--- config.mk ---
export PLATFORM = ihp-sg13g2
export DESIGN_NAME = arm_imm_encoder
export DESIGN_NICKNAME = d
export VERILOG_FILES = /design/src/rtl/arm_pkg.sv /design/src/rtl/arm_rol32.sv /design/src/rtl/arm_imm_encoder.sv
export SDC_FILE = /design/constraint.sdc
export NUM_CORES = 1
export LEC_CHECK = 0
export BUFFER_PORTS_ARGS = -buffer_cell sg13g2_buf_4
export CAP_MARGIN = 20
export CORE_ASPECT_RATIO = 1.2
export CORE_UTILIZATION = 54
export DETAILED_ROUTE_END_ITERATION = 7
export PLACE_DENSITY = 0.77
export RECOVER_POWER = 50
export SLEW_MARGIN = 5
export SYNTH_ARGS = -nofsm -noshare
export SYNTH_HDL_FRONTEND = slang
export SYNTH_SLANG_ARGS = --single-unit
--- constraint.sdc ---
create_clock -name clk -period 1.93 [get_ports clk]
set_clock_uncertainty 0.1 [all_clocks]
set_input_delay 0.193 -clock clk [delete_from_list [all_inputs] [get_ports clk]]
set_output_delay 0.193 -clock clk [all_outputs]
set_load 0.05 [all_outputs]
--- src/rtl/arm_pkg.sv ---
// arm_pkg: shared FSM state type and field widths for the ARM rotated-imm8 encoder
package arm_pkg;
  typedef enum logic [1:0] {IDLE, SEARCH, DONE} state_t;
  localparam int ROT_W = 4;
  localparam int IMM8_W = 8;
  localparam int SHIFT_OP_W = 12;
endpackage

--- src/rtl/arm_rol32.sv ---
// arm_rol32: combinational 32-bit rotate left
module arm_rol32 (
  input  logic [31:0] data,
  input  logic [4:0]  amount,
  output logic [31:0] rotated
);
  logic [63:0] wide;
  assign wide = {data, data} << amount;
  assign rotated = wide[63:32];
endmodule

--- src/rtl/arm_imm_encoder.sv ---
// arm_imm_encoder: serial search for the ARM rotated-imm8 encoding of a 32-bit constant
// Define ARM_IMM_ENCODER_MVN_EN to also try the complement (MVN) in parallel.
module arm_imm_encoder
  import arm_pkg::*;
(
  input  logic                  clk,
  input  logic                  rst,
  input  logic                  in_valid,
  output logic                  in_ready,
  input  logic [31:0]           value,
  output logic                  out_valid,
  input  logic                  out_ready,
  output logic                  encodable,
  output logic                  inverted,
  output logic [SHIFT_OP_W-1:0] shift_operand
);
  state_t state, next;
  logic [ROT_W-1:0] r;
  logic [31:0] val, rot_p;
  logic plain_hit, inv_hit, last;
  logic [IMM8_W-1:0] imm;
  arm_rol32 u_rol_p (.data(val), .amount({r, 1'b0}), .rotated(rot_p));
  assign plain_hit = rot_p[31:IMM8_W] == '0;
`ifdef ARM_IMM_ENCODER_MVN_EN
  logic [31:0] rot_n;
  arm_rol32 u_rol_n (.data(~val), .amount({r, 1'b0}), .rotated(rot_n));
  assign inv_hit = rot_n[31:IMM8_W] == '0;
  assign imm = plain_hit ? rot_p[IMM8_W-1:0] : rot_n[IMM8_W-1:0];
`else
  assign inv_hit = 1'b0;
  assign imm = rot_p[IMM8_W-1:0];
`endif
  assign last = r == {ROT_W{1'b1}};
  assign in_ready = state == IDLE;
  assign out_valid = state == DONE;
  always_ff @(posedge clk or negedge rst)
    if (!rst) state <= IDLE;
    else state <= next;
  always_comb begin
    next = state;
    case (state)
      IDLE:    next = in_valid ? SEARCH : IDLE;
      SEARCH:  next = (plain_hit || inv_hit || last) ? DONE : SEARCH;
      DONE:    next = out_ready ? IDLE : DONE;
      default: next = IDLE;
    endcase
  end
  always_ff @(posedge clk or negedge rst)
    if (!rst) begin
      r <= '0;
      val <= '0;
      encodable <= 1'b0;
      inverted <= 1'b0;
      shift_operand <= '0;
    end else if (state == IDLE && in_valid) begin
      r <= '0;
      val <= value;
    end else if (state == SEARCH) begin
      if (plain_hit || inv_hit) begin
        shift_operand <= {r, imm};
        encodable <= 1'b1;
        inverted <= !plain_hit;
      end else if (last) begin
        shift_operand <= '0;
        encodable <= 1'b0;
        inverted <= 1'b0;
      end else r <= r + 1'b1;
    end
endmodule

-- Yosys cells after proc, flatten, opt, wreduce, memory -nomap -nowiden
Cells that the tools add are included.
- bits in registers: 52
- input bits: 36
- output and inout port bits: 16
- word-level logic and storage cells: 36
- add/subtract/negate cells: 1
- equality and inequality tests: 5
- shifts and indexed selects: 1
- mux-type cells: 13
- bitwise logic cells: 1
- reductions and logical operators: 9
- operators with widths (operator ; count):
    $shl A64 B5 Y64 ; 1
    $logic_not A24 Y1 ; 1
    $mux W12 ; 2
    $mux W4 ; 4
    $pmux W2 S3 ; 1
    $reduce_and A3 Y1 ; 2
    $add A4 B1 Y4 const B ; 1
    $eq A4 B4 Y1 const B ; 1
    $mux W1 ; 4
    $mux W2 ; 2
    $ne A2 B1 Y1 const B ; 2
    $reduce_bool A2 Y1 ; 2
    $eq A2 B1 Y1 const B ; 1
    $eq A2 B2 Y1 const B ; 1
    $logic_not A2 Y1 ; 1
    $logic_and A1 B1 Y1 ; 1
    $logic_not A1 Y1 ; 1
    $logic_or A1 B1 Y1 ; 1
    $not A1 Y1 ; 1

-- Longest topological paths before layout
Gate-level depths: netlist of run 1.
- depth in word-level cells: 5
- mapped depth: 11

-- By module
From an unflattened synthesis of run 1, not the netlist that was laid out.
- cells, all modules: 319
- area total of the unflattened synthesis: 7769.3 um2
- by module, submodules not included (module ; times used ; cells an instance ; area each (um2)):
    arm_imm_encoder ; 1 ; 203 ; 4265.7
    arm_rol32 ; 1 ; 116 ; 3503.6

-- Least setup slack after synthesis of run 1
Ideal clock, no wire load.
- path type: register -> register
- start point: reg r[1]
- end point: reg shift_operand[0]
- setup time: 0.122 ns
- arrival time: 1.470 ns
- required time: 1.708 ns
- setup slack: 0.238 ns
- cell stages (with the launch flop): 11
- path buffers: 2
- period minus slack after synthesis: 1.692 ns
- path through: dfrbpq_1 > buf_16 > mux2_2 > mux2_1 > nand3b_1 > or4_1 > a21o_1 > a21o_1 > a21oi_2 > buf_8 > o21ai_1
- longest elaborated chain between the ends: 4
- RTL lines (what ; line ; RTL):
    from (decl) ; arm_imm_encoder.sv:18 ; logic [ROT_W-1:0] r;
    from (signal assigned) ; arm_imm_encoder.sv:67 ; end else r <= r + 1'b1;
    $shl A64 B5 Y64 ; arm_rol32.sv:8 ; assign wide = {data, data} << amount;
    $logic_not A24 Y1 ; arm_imm_encoder.sv:23 ; assign plain_hit = rot_p[31:IMM8_W] == '0;
    $reduce_bool A2 Y1 (no line) ; -- ;
    $reduce_and A3 Y1 (no line) ; -- ;
    to (signal assigned) ; arm_imm_encoder.sv:60 ; shift_operand <= {r, imm};
    to (decl) ; arm_imm_encoder.sv:15 ; output logic [SHIFT_OP_W-1:0] shift_operand
Several ways; a longest one is shown, not always the timed one.
A chain may end at the register's enable or synchronous reset.

-- Worst setup path in the final report of run 1
- start point: reg r[1]
- end point: reg r[0]
- longest elaborated chain between the ends: 4
- RTL lines (what ; line):
    $shl A64 B5 Y64 ; arm_rol32.sv:8
    $logic_not A24 Y1 ; arm_imm_encoder.sv:23
    $ne A2 B1 Y1 (no line) ; --
    $reduce_and A3 Y1 (no line) * ; --
Every way passes the cells marked *; elsewhere a longest branch is shown, timed or not.

==> impl.org, run 1 <==
** Yosys
- Yosys warns :: 1
- Cell area after synthesis :: 6875 um^2
- In this run, distinct cell masters in the synthesized netlist total 33.
- The share of synthesized area in the top cell type comes to 36.34%.
- Summing the sequential cell areas from Yosys gives 36.34% of the chip area.
- Mapped Nets :: 434
- Seq cells post-synth :: 51
- A synthesized cell averages 17.27 um^2.
- Most area-hungry cell type in the Yosys netlist :: sg13g2_dfrbpq_1
- Synth top area cells :: sg13g2_dfrbpq_1 36%, sg13g2_mux2_1 19%, sg13g2_mux4_1 8.3%
- Synthesis produced 398 cells.

** Global routing
- The total overflow left after global routing is 0.
- Entering global routing, the biggest net connects 9 pins.
- Antenna violations before repair :: 0
- The via count of the first global-routing pass came to 3378.
- The first global-routing pass estimated 23.30 mm of wire.
- Overall track demand over capacity in global routing :: 9.296%

** STA
- Tmin final :: 1.831 ns
- RSZ-0062 raised after global routing :: yes
- Static timing analysis puts the maximum clock frequency at 0.5461 GHz.
- The max-fanout violation count came to 0.
- Final setup violation count :: 0
- Hold Vio Cnt, Final :: 0
- Worst Hold Margin :: 0.03074 ns
- Setup total negative slack :: 0 ns
- Count of final max-slew check failures :: 0
- At the pin with the least slew margin, the transition time is 0.3270 ns.
- Slew Limit Headroom :: 86.96%
- Fraction of the cycle the final worst path needs :: 94.88%

** Placed design
- Dpl cell area :: 7660 um^2
- At the end of routability-driven placement, the weighted congestion stood at 0.6008.
- The HPWL after detailed placement is 11.71 mm.
- In this run the tool buffered the top-level ports with 50 buffer cells.
- Post-placement cell count :: 472

** Floorplanning
- Vert. Die Dim :: 158.6 um
- Once the floorplan was initialized, standard cells occupied 55.33% of the core.
- Tap cells :: 0
- Area of the core :: 12430 um^2
- Top Ports :: 52
- Die outline area :: 21890 um^2
- # rows :: 32
- Die span in x :: 138 um

** Worst hold path
- Sink of the worst hold path :: r[3]
- Hold Path Class :: in -> reg
- Hold Startpoint :: in_valid
- The worst hold path passes through 2 cells.

** Worst setup path
- For this run, the slowest stage of the critical path takes 0.22 ns.
- In this run the worst path has a maximum fanout of 8.
- The worst register-to-register path has a depth of 11.
- Setup CP Type :: reg -> reg
- Worst Setup Start Kind :: flop
- Combined buffer and inverter count along the critical path :: 3
- The endpoint identified for the worst register-to-register timing path is r[0].
- The worst setup path is captured at a flop.
- The worst register-to-register path begins at r[1].
- In this run the register-to-register setup slack is 0.1 ns.
- At the worst endpoint, the required time is 1.92 ns.
- Family with the most delay on the worst path :: compound AO/OA/AOI/OAI gates
- STA puts the critical path data arrival time at 1.82 ns.
- Among all stages on the critical path, the largest delay is contributed by sg13g2_dfrbpq_2.
- Cells along the critical path :: buf_8 -> buf_2 -> mux2_2 -> mux2_1 -> nor4_2 -> a22oi_1 -> a21o_1 -> a21oi_2 -> buf_2 -> o21ai_1 -> a22oi_1

** Detailed routing
- In this run, the number of DRC markers left after iteration 0 of detailed routing was 273.
- Dividing the detail-routed wire length by the instance count gives 29.91 um.
- In this run the remaining antenna-violating nets after routing total 0.
- The routed layout has 3469 vias.
- Routed Metal3 length :: 6.001 mm
- The first detailed-routing pass ran for 5 iterations.
- Sum of routed wire length over all layers :: 14.72 mm
- DRC Markers :: 0
- In the final routing, the length of wire on Metal2 measures 7.143 mm.
- In the detailed route, the total length drawn on Metal4 is 1.488 mm.
- Vias per Instance :: 7.051

** Final layout
- Number of fill cells in the layout :: 651
- Utilization after layout :: 64.08%
- Leaving out fill and tap cells, the most frequent cell in the layout is sg13g2_mux2_1.
- Relative to the synthesized area, the layout overhead comes to 15.81%.
- Number of non-filler instances in the completed layout :: 492
- Multi-input combinational cell area :: 3814 um^2
- Across the whole layout, storage elements account for 2500 um^2.
- Most frequent cells in the layout :: 68 x sg13g2_mux2_1, 60 x sg13g2_buf_4, 50 x sg13g2_dfrbpq_1
- Proportion of layout cells with a drive suffix above 1 :: 19.31%
- The finished cells cover 7962 um^2.
- The final layout contains 525 nets.
- Antenna diodes :: 0

** Run
- Across the run, the number of max-cap violations was 0.

** Outcome
- Outcome :: finished, final reports clean

** Clock tree
- Total number of clock tree sinks :: 51
- Clock tree from TritonCTS :: done
- The tree is rooted in a sg13g2_buf_4.
- Number of buffers created by CTS :: 9
- Source-to-sink clock delay at the later pin of the worst-skew pair :: 0.24 ns
- In this run the number of H-tree levels came out at 3.
- Clock-pin slew was measured on the worst setup and hold paths at 0.05 ns.
- In this run the deepest clock path goes through 2 buffers.

** Power
- Lkg Pwr :: 325.9 nW
- VDD IR-drop max :: 8779 uV
- For this design the ratio of total power to cell area is 793.4 nW/um^2.
sequential cells by signal, indices dropped and copies added (netlist names):
signal,cells
val,32
shift_operand,12
state,2
encodable,1
r,4
cells in the mapped netlist (all sizes together):
master	number
or4	3
inv	22
and2	6
a21o	11
mux4	15
a221oi	4
nand3	16
mux2	73
tielo	1
nand3b	4
dfrbpq	51
nand2b	11
and3	1
a22oi	11
or3	1
nand2	9
nor4	8
nor2	34
nand4	7
nor3	18
or2	6
o21ai	27
nor2b	5
a21oi	16
buf	38
metal layers:
layer	global-route usage (%)	part of all wire [%]	up-vias
Metal5	0	0.57	-
Metal4	1.326	10	17
Metal3	13.15	41	214
Metal2	24.27	49	1552
Metal1	-	-	1686
cell families (layout without fill, tap and decap cells):
logic type             Yosys count  in the layout  share of synthesized area [%]
DFF                             51             51                          36.34
AOI/OAI and AO/OA               69             69                          10.45
buffers and inverters           60            154                          8.578
and+or+nand+nor                129            129                          16.89
other                            1              1                         0.1056
muxes                           88             88                          27.63
per-stage QoR:
stage,setup WS [ns],power (mW)
6_report,0.09876,6.317
3_5_place_dp,0.05810,5.687
5_1_grt,-0.03175,6.665
4_1_cts,0.006869,6.114
3_3_place_gp,0.04811,5.611
2_1_floorplan,0.2377,4.938
worst max-delay path by stage:
stage                     cells after the start  slack [ns]          endpoint  startpoint
final                                        11         0.1              r[0]        r[1]
after global routing                         11       -0.03  shift_operand[6]        r[1]
after CTS                                    11       0.007              r[0]        r[1]
after detailed placement                     11        0.06              r[0]        r[1]
after global placement                       11        0.05              r[0]        r[1]
after floorplan                              10        0.24  shift_operand[0]        r[1]
report_power, final:
group          internal (mW)  switching [mW]  total [mW]
registers               2.02           0.439        2.46
logic                   1.85            1.61        3.46
clock network          0.180           0.224       0.403
total                   4.05            2.27        6.32
what timing repair did:
action | in CTS | in global routing
endpoints found under the setup margin | 1 | 17
resized for setup | 4 | 27
pin swaps | 1 | 5
setup buffers | 0 | 6
hold buffers | 0 | 0
area by class of cell:
cell class / instances / area share, %
Clock buffer: 9 / 1.641
Clock inverter: 5 / 0.3418
Inverter: 22 / 1.595
Multi-Input combinational cell: 286 / 47.90
Sequential cell: 51 / 31.40
Tie cell: 1 / 0.09116
Timing Repair Buffer: 118 / 17.02
Note: power is estimated with default switching activity, not from simulation.
==> inputs of run 2 (changes only) <==
--- a/config.mk
+++ b/config.mk
@@ -5,6 +5,7 @@
 export SDC_FILE = /design/constraint.sdc
 export NUM_CORES = 1
 export LEC_CHECK = 0
+export ABC_AREA = 1
 export BUFFER_PORTS_ARGS = -buffer_cell sg13g2_buf_4
 export CAP_MARGIN = 20
 export CORE_ASPECT_RATIO = 1.2
==> run 2 against run 1 <==
Count of clock-buffer cells in the layout stayed put. Clock power is 2% lower. Utilization is 1.4 points lower. Area after synthesis is 3.4% lower. Register-to-register slack hardly changed. Critical endpoint is now shift_operand[1]. Design area is 7.0% lower.
==> impl.org, run 2 <==
** Outcome
- The run finished with clean final reports.

** Clock tree
- Total number of clock tree sinks :: 51 (unchanged)
- Root buf cell :: sg13g2_buf_4
- Clock transition at the registers of the reported paths :: 0.05 ns (about the same)
- H-tree levels :: 3 (unchanged)
- Buffer levels on the longest clock path :: 2 (unchanged)
- The number of clock buffers inserted by TritonCTS is 9 (unchanged).
- TritonCTS built the clock tree.
- Post-cts hold buffer count :: 0 (unchanged)
- The source-to-sink clock delay at the later pin of the worst-skew pair is 0.24 ns (about the same).

** Yosys
- Portion of the post-synthesis area used by sequential elements :: 37.63% (+1.3 points)
- The commonest cells after synthesis are 184 x sg13g2_nand2_1, 57 x sg13g2_nand3_1, 51 x sg13g2_dfrbpq_1.
- Cell area after synthesis :: 6639 um^2 (-3.4%)
- Most area-hungry cell type in the Yosys netlist :: sg13g2_dfrbpq_1
- The total of flip-flops plus latches after synthesis came to 51 (unchanged).
- Distinct cells, synth :: 25 (-24%)
- Mapped Nets :: 513 (+18%)
- Proportion of netlist area held by the largest area contributor :: 37.63% (+1.3 points)
- Synth top area cells :: sg13g2_dfrbpq_1 38%, sg13g2_nand2_1 20%, sg13g2_mux2_1 8.7%
- The post-synthesis average cell area is 13.92 um^2 (-19%).
- In the post-synthesis netlist, the cell with the most instances is sg13g2_nand2_1.
- The total number of yosys warnings came to 1 (unchanged).
- Synthesized instance count :: 477 (+20%)
- The most used flip-flop cell after synthesis is sg13g2_dfrbpq_1.

** Final layout
- In the layout the commonest cells are 184 x sg13g2_nand2_1, 57 x sg13g2_nand3_1, 56 x sg13g2_buf_4.
- Register with the most flip-flops :: val
- The final standard cell count with taps included and fillers excluded is 567 (+15%).
- The library cell used most frequently in the layout, excluding fill and tap cells, is sg13g2_nand2_1.
- Proportion of layout cells with a drive suffix above 1 :: 21.52% (+2.2 points)
- The count of antenna diodes in the layout was 0 (unchanged).
- Largest registers ranked by flip-flop count :: val: 32 flops, shift_operand: 12 flops, r: 4 flops
- Total Nets Final :: 600 (+14%)
- Relative to the synthesized area, the layout overhead comes to 11.56%.
- The flip-flop count of the largest register after layout is 32 (unchanged).
- The final cell utilization of the core was 62.70% (-1.4 points).

** Global routing
- Maximum number of pins on one net before global-route repair :: 9 (unchanged)
- Overall overflow remaining after global route :: 0 (unchanged)
- The initial antenna violation count came to 0 (unchanged).
- The via count of the first global-routing pass was 3417 (+1.2%).
- The global-route usage over all layers is 8.256% (-1.0 points).
- The first-pass GRT wire length is 20.17 mm (-13%).

** Power
- The leakage power was 313.3 nW (-3.9%).
- VDD IR-drop max :: 28820 uV (+230%)
- The total power divided by cell area was 719.6 nW/um^2 (-9.3%).

** Placed design
- The routability congestion estimate from global placement came to 0.4837 (-19%).
- The half-perimeter wire length of the detailed placement result is 10.29 mm (-12%).
- Post-placement cell count :: 550 (+17%)
- Count of port buffers added during placement :: 50 (unchanged)

** Floorplanning
- Die span in x :: 136.2 um (-1.3%)
- Area of the core :: 11810 um^2 (-4.9%)
- Tap cells :: 0 (unchanged)
- The initial cell density of the core was 56.21% (+0.88 points).
- # rows :: 31 (-3.1%)
- Die outline area :: 21310 um^2 (-2.6%)
- Vert. Die Dim :: 156.5 um (-1.3%)
- Top Ports :: 52 (unchanged)

** Worst setup path
- The arrival time reported for the critical path endpoint came to 1.84 ns (+0.02 ns).
- STA classifies the critical path startpoint as a flop.
- Capturing element type of the critical path :: flop
- Setup CP Type :: reg -> reg
- The highest fanout seen on the critical path was 8 (unchanged).
- Worst EP required :: 1.95 ns (+0.03 ns)

** STA
- Tmin final :: 1.821 ns (-0.01009 ns)
- The transition time of the tightest slew-check pin came to 0.2256 ns (-0.1014 ns).
- Count of final max-slew check failures :: 0 (unchanged)
- The achievable frequency is 0.5491 GHz (+0.55%).
- Hold Vio Cnt, Final :: 0 (unchanged)
- Number of max-fanout violations in the final report :: 0 (unchanged)
- The worst-case headroom to the max-slew limit was 91.00% (+4.0 points).
- Final setup violation count :: 0 (unchanged)
- The period utilization came to 94.36% (-0.52 points).

** Detailed routing
- Vias per Instance :: 5.808 (-18%)
- Sum of routed wire length over all layers :: 12.25 mm (-17%)
- Post-detailed-route count of antenna-violating nets :: 0 (unchanged)
- The initial detailed-routing violation count was 221 (-19%).
- WL/cell :: 21.60 um (-28%)
- DRC Markers :: 0 (unchanged)
- The number of vias in the routed layout came to 3293 (-5.1%).
- The length of the first detailed-routing pass in iterations was 4 (-1).

** Run
- The number of maximum-capacitance violations is 0 (unchanged).

** Worst hold path
- Hold Path Class :: in -> reg
[run 2: cell types whose count changed after synthesis, sizes merged, moves of 8 or more]
cell and change:
nand2 +217, mux2 -41, nand3 +41, mux4 -15
nor3 -15, o21ai -13, a21o -11, a21oi -11
a22oi -11, inv -11, buf -10, nand2b -9
nor4 -8
[run 2: repair_timing]
| action | in CTS | in global routing |
|---|---|---|
| setup endpoints to repair | 0 | 17 |
| resized for setup | 0 | 8 |
| setup buffers | 0 | 3 |
[run 2: layout make-up]
cell class	instances	area [um^2]
Fill cell	673	4405
Multi-Input combinational cell	386	3500
Sequential cell	51	2502
Timing Repair Buffer	104	1145
Clock buffer	9	130.6
Inverter	11	94.35
Clock inverter	5	27.22
Tie cell	1	7.258
[run 2: report_power, final]
group          internal (mW)  switching [mW]
registers               1.96           0.257
logic                   1.09            1.62
clock network          0.179           0.216
total                   3.24            2.09
[run 2: cell families after synthesis]
kind of cell	share of synthesized area, %
buffers and inverters	9.538
multiplexers	8.746
AO/OA/AOI/OAI	2.760
other	0.1093
flip-flops	37.63
AND/OR/NAND/NOR	41.21
[run 2: worst max-delay path, stage by stage, from the launching register on]
cell and delay, ns:
sg13g2_dfrbpq_2 0.25, sg13g2_buf_8 0.11, sg13g2_buf_4 0.09, sg13g2_nand2_1 0.05
sg13g2_nand2_2 0.08, sg13g2_nand2_1 0.06, sg13g2_nand2_2 0.06, sg13g2_o21ai_1 0.14
sg13g2_nand2_1 0.10, sg13g2_nor2_2 0.07, sg13g2_nand2_2 0.05, sg13g2_nand2_2 0.04
sg13g2_nand3_1 0.15, sg13g2_nor2b_2 0.12, sg13g2_buf_1 0.13, sg13g2_o21ai_1 0.06
sg13g2_nand2_1 0.04
[run 2: routing by layer]
| metal | GRT usage [%] | wire length (um) | vias to the layer above | share of wire, % |
|---|---|---|---|---|
| Metal5 | 0 | 0 | - | 0 |
| Metal2 | 21.26 | 6571 | 1462 | 54 |
| Metal4 | 0 | 466 | 0 | 3.8 |
| Metal3 | 12.66 | 5207 | 90 | 43 |
| Metal1 | - | - | 1741 | - |
[run 2: through the flow]
stage | power, mW | setup slack (ns) | instance area, um^2 | TNS (ns) | hold slack (ns)
6_report | 5.330 | 0.1088 | 7406 | 0 | 0.04234
5_1_grt | 5.751 | -0.002868 | 7406 | -0.002868 | 0.007219
4_1_cts | 5.291 | 0.01867 | 7412 | 0 | 0.02981
3_5_place_dp | 4.888 | 0.04410 | 7254 | 0 | 0.1832
3_3_place_gp | 4.812 | 0.07211 | 7254 | 0 | 0.1801
2_1_floorplan | 4.476 | 0.4028 | 6639 | 0 | 0.1900
[run 2: path summary, 6_finish.rpt]
| kind | cells past startpoint | endpoint | startpoint | slack (ns) |
|---|---|---|---|---|
| worst max-delay path | 16 | shift_operand[1] | r[0] | 0.11 |
| worst min-delay path | 2 | val[26] | value[26] | 0.04 |
| worst max register to register | 16 | shift_operand[1] | r[0] | 0.11 |
| worst min register to register | 2 | shift_operand[4] | shift_operand[4] | 0.19 |
| max in group asynchronous | 3 | r[2] | rst | 1.05 |
| min in group asynchronous | 1 | r[0] | rst | 0.15 |
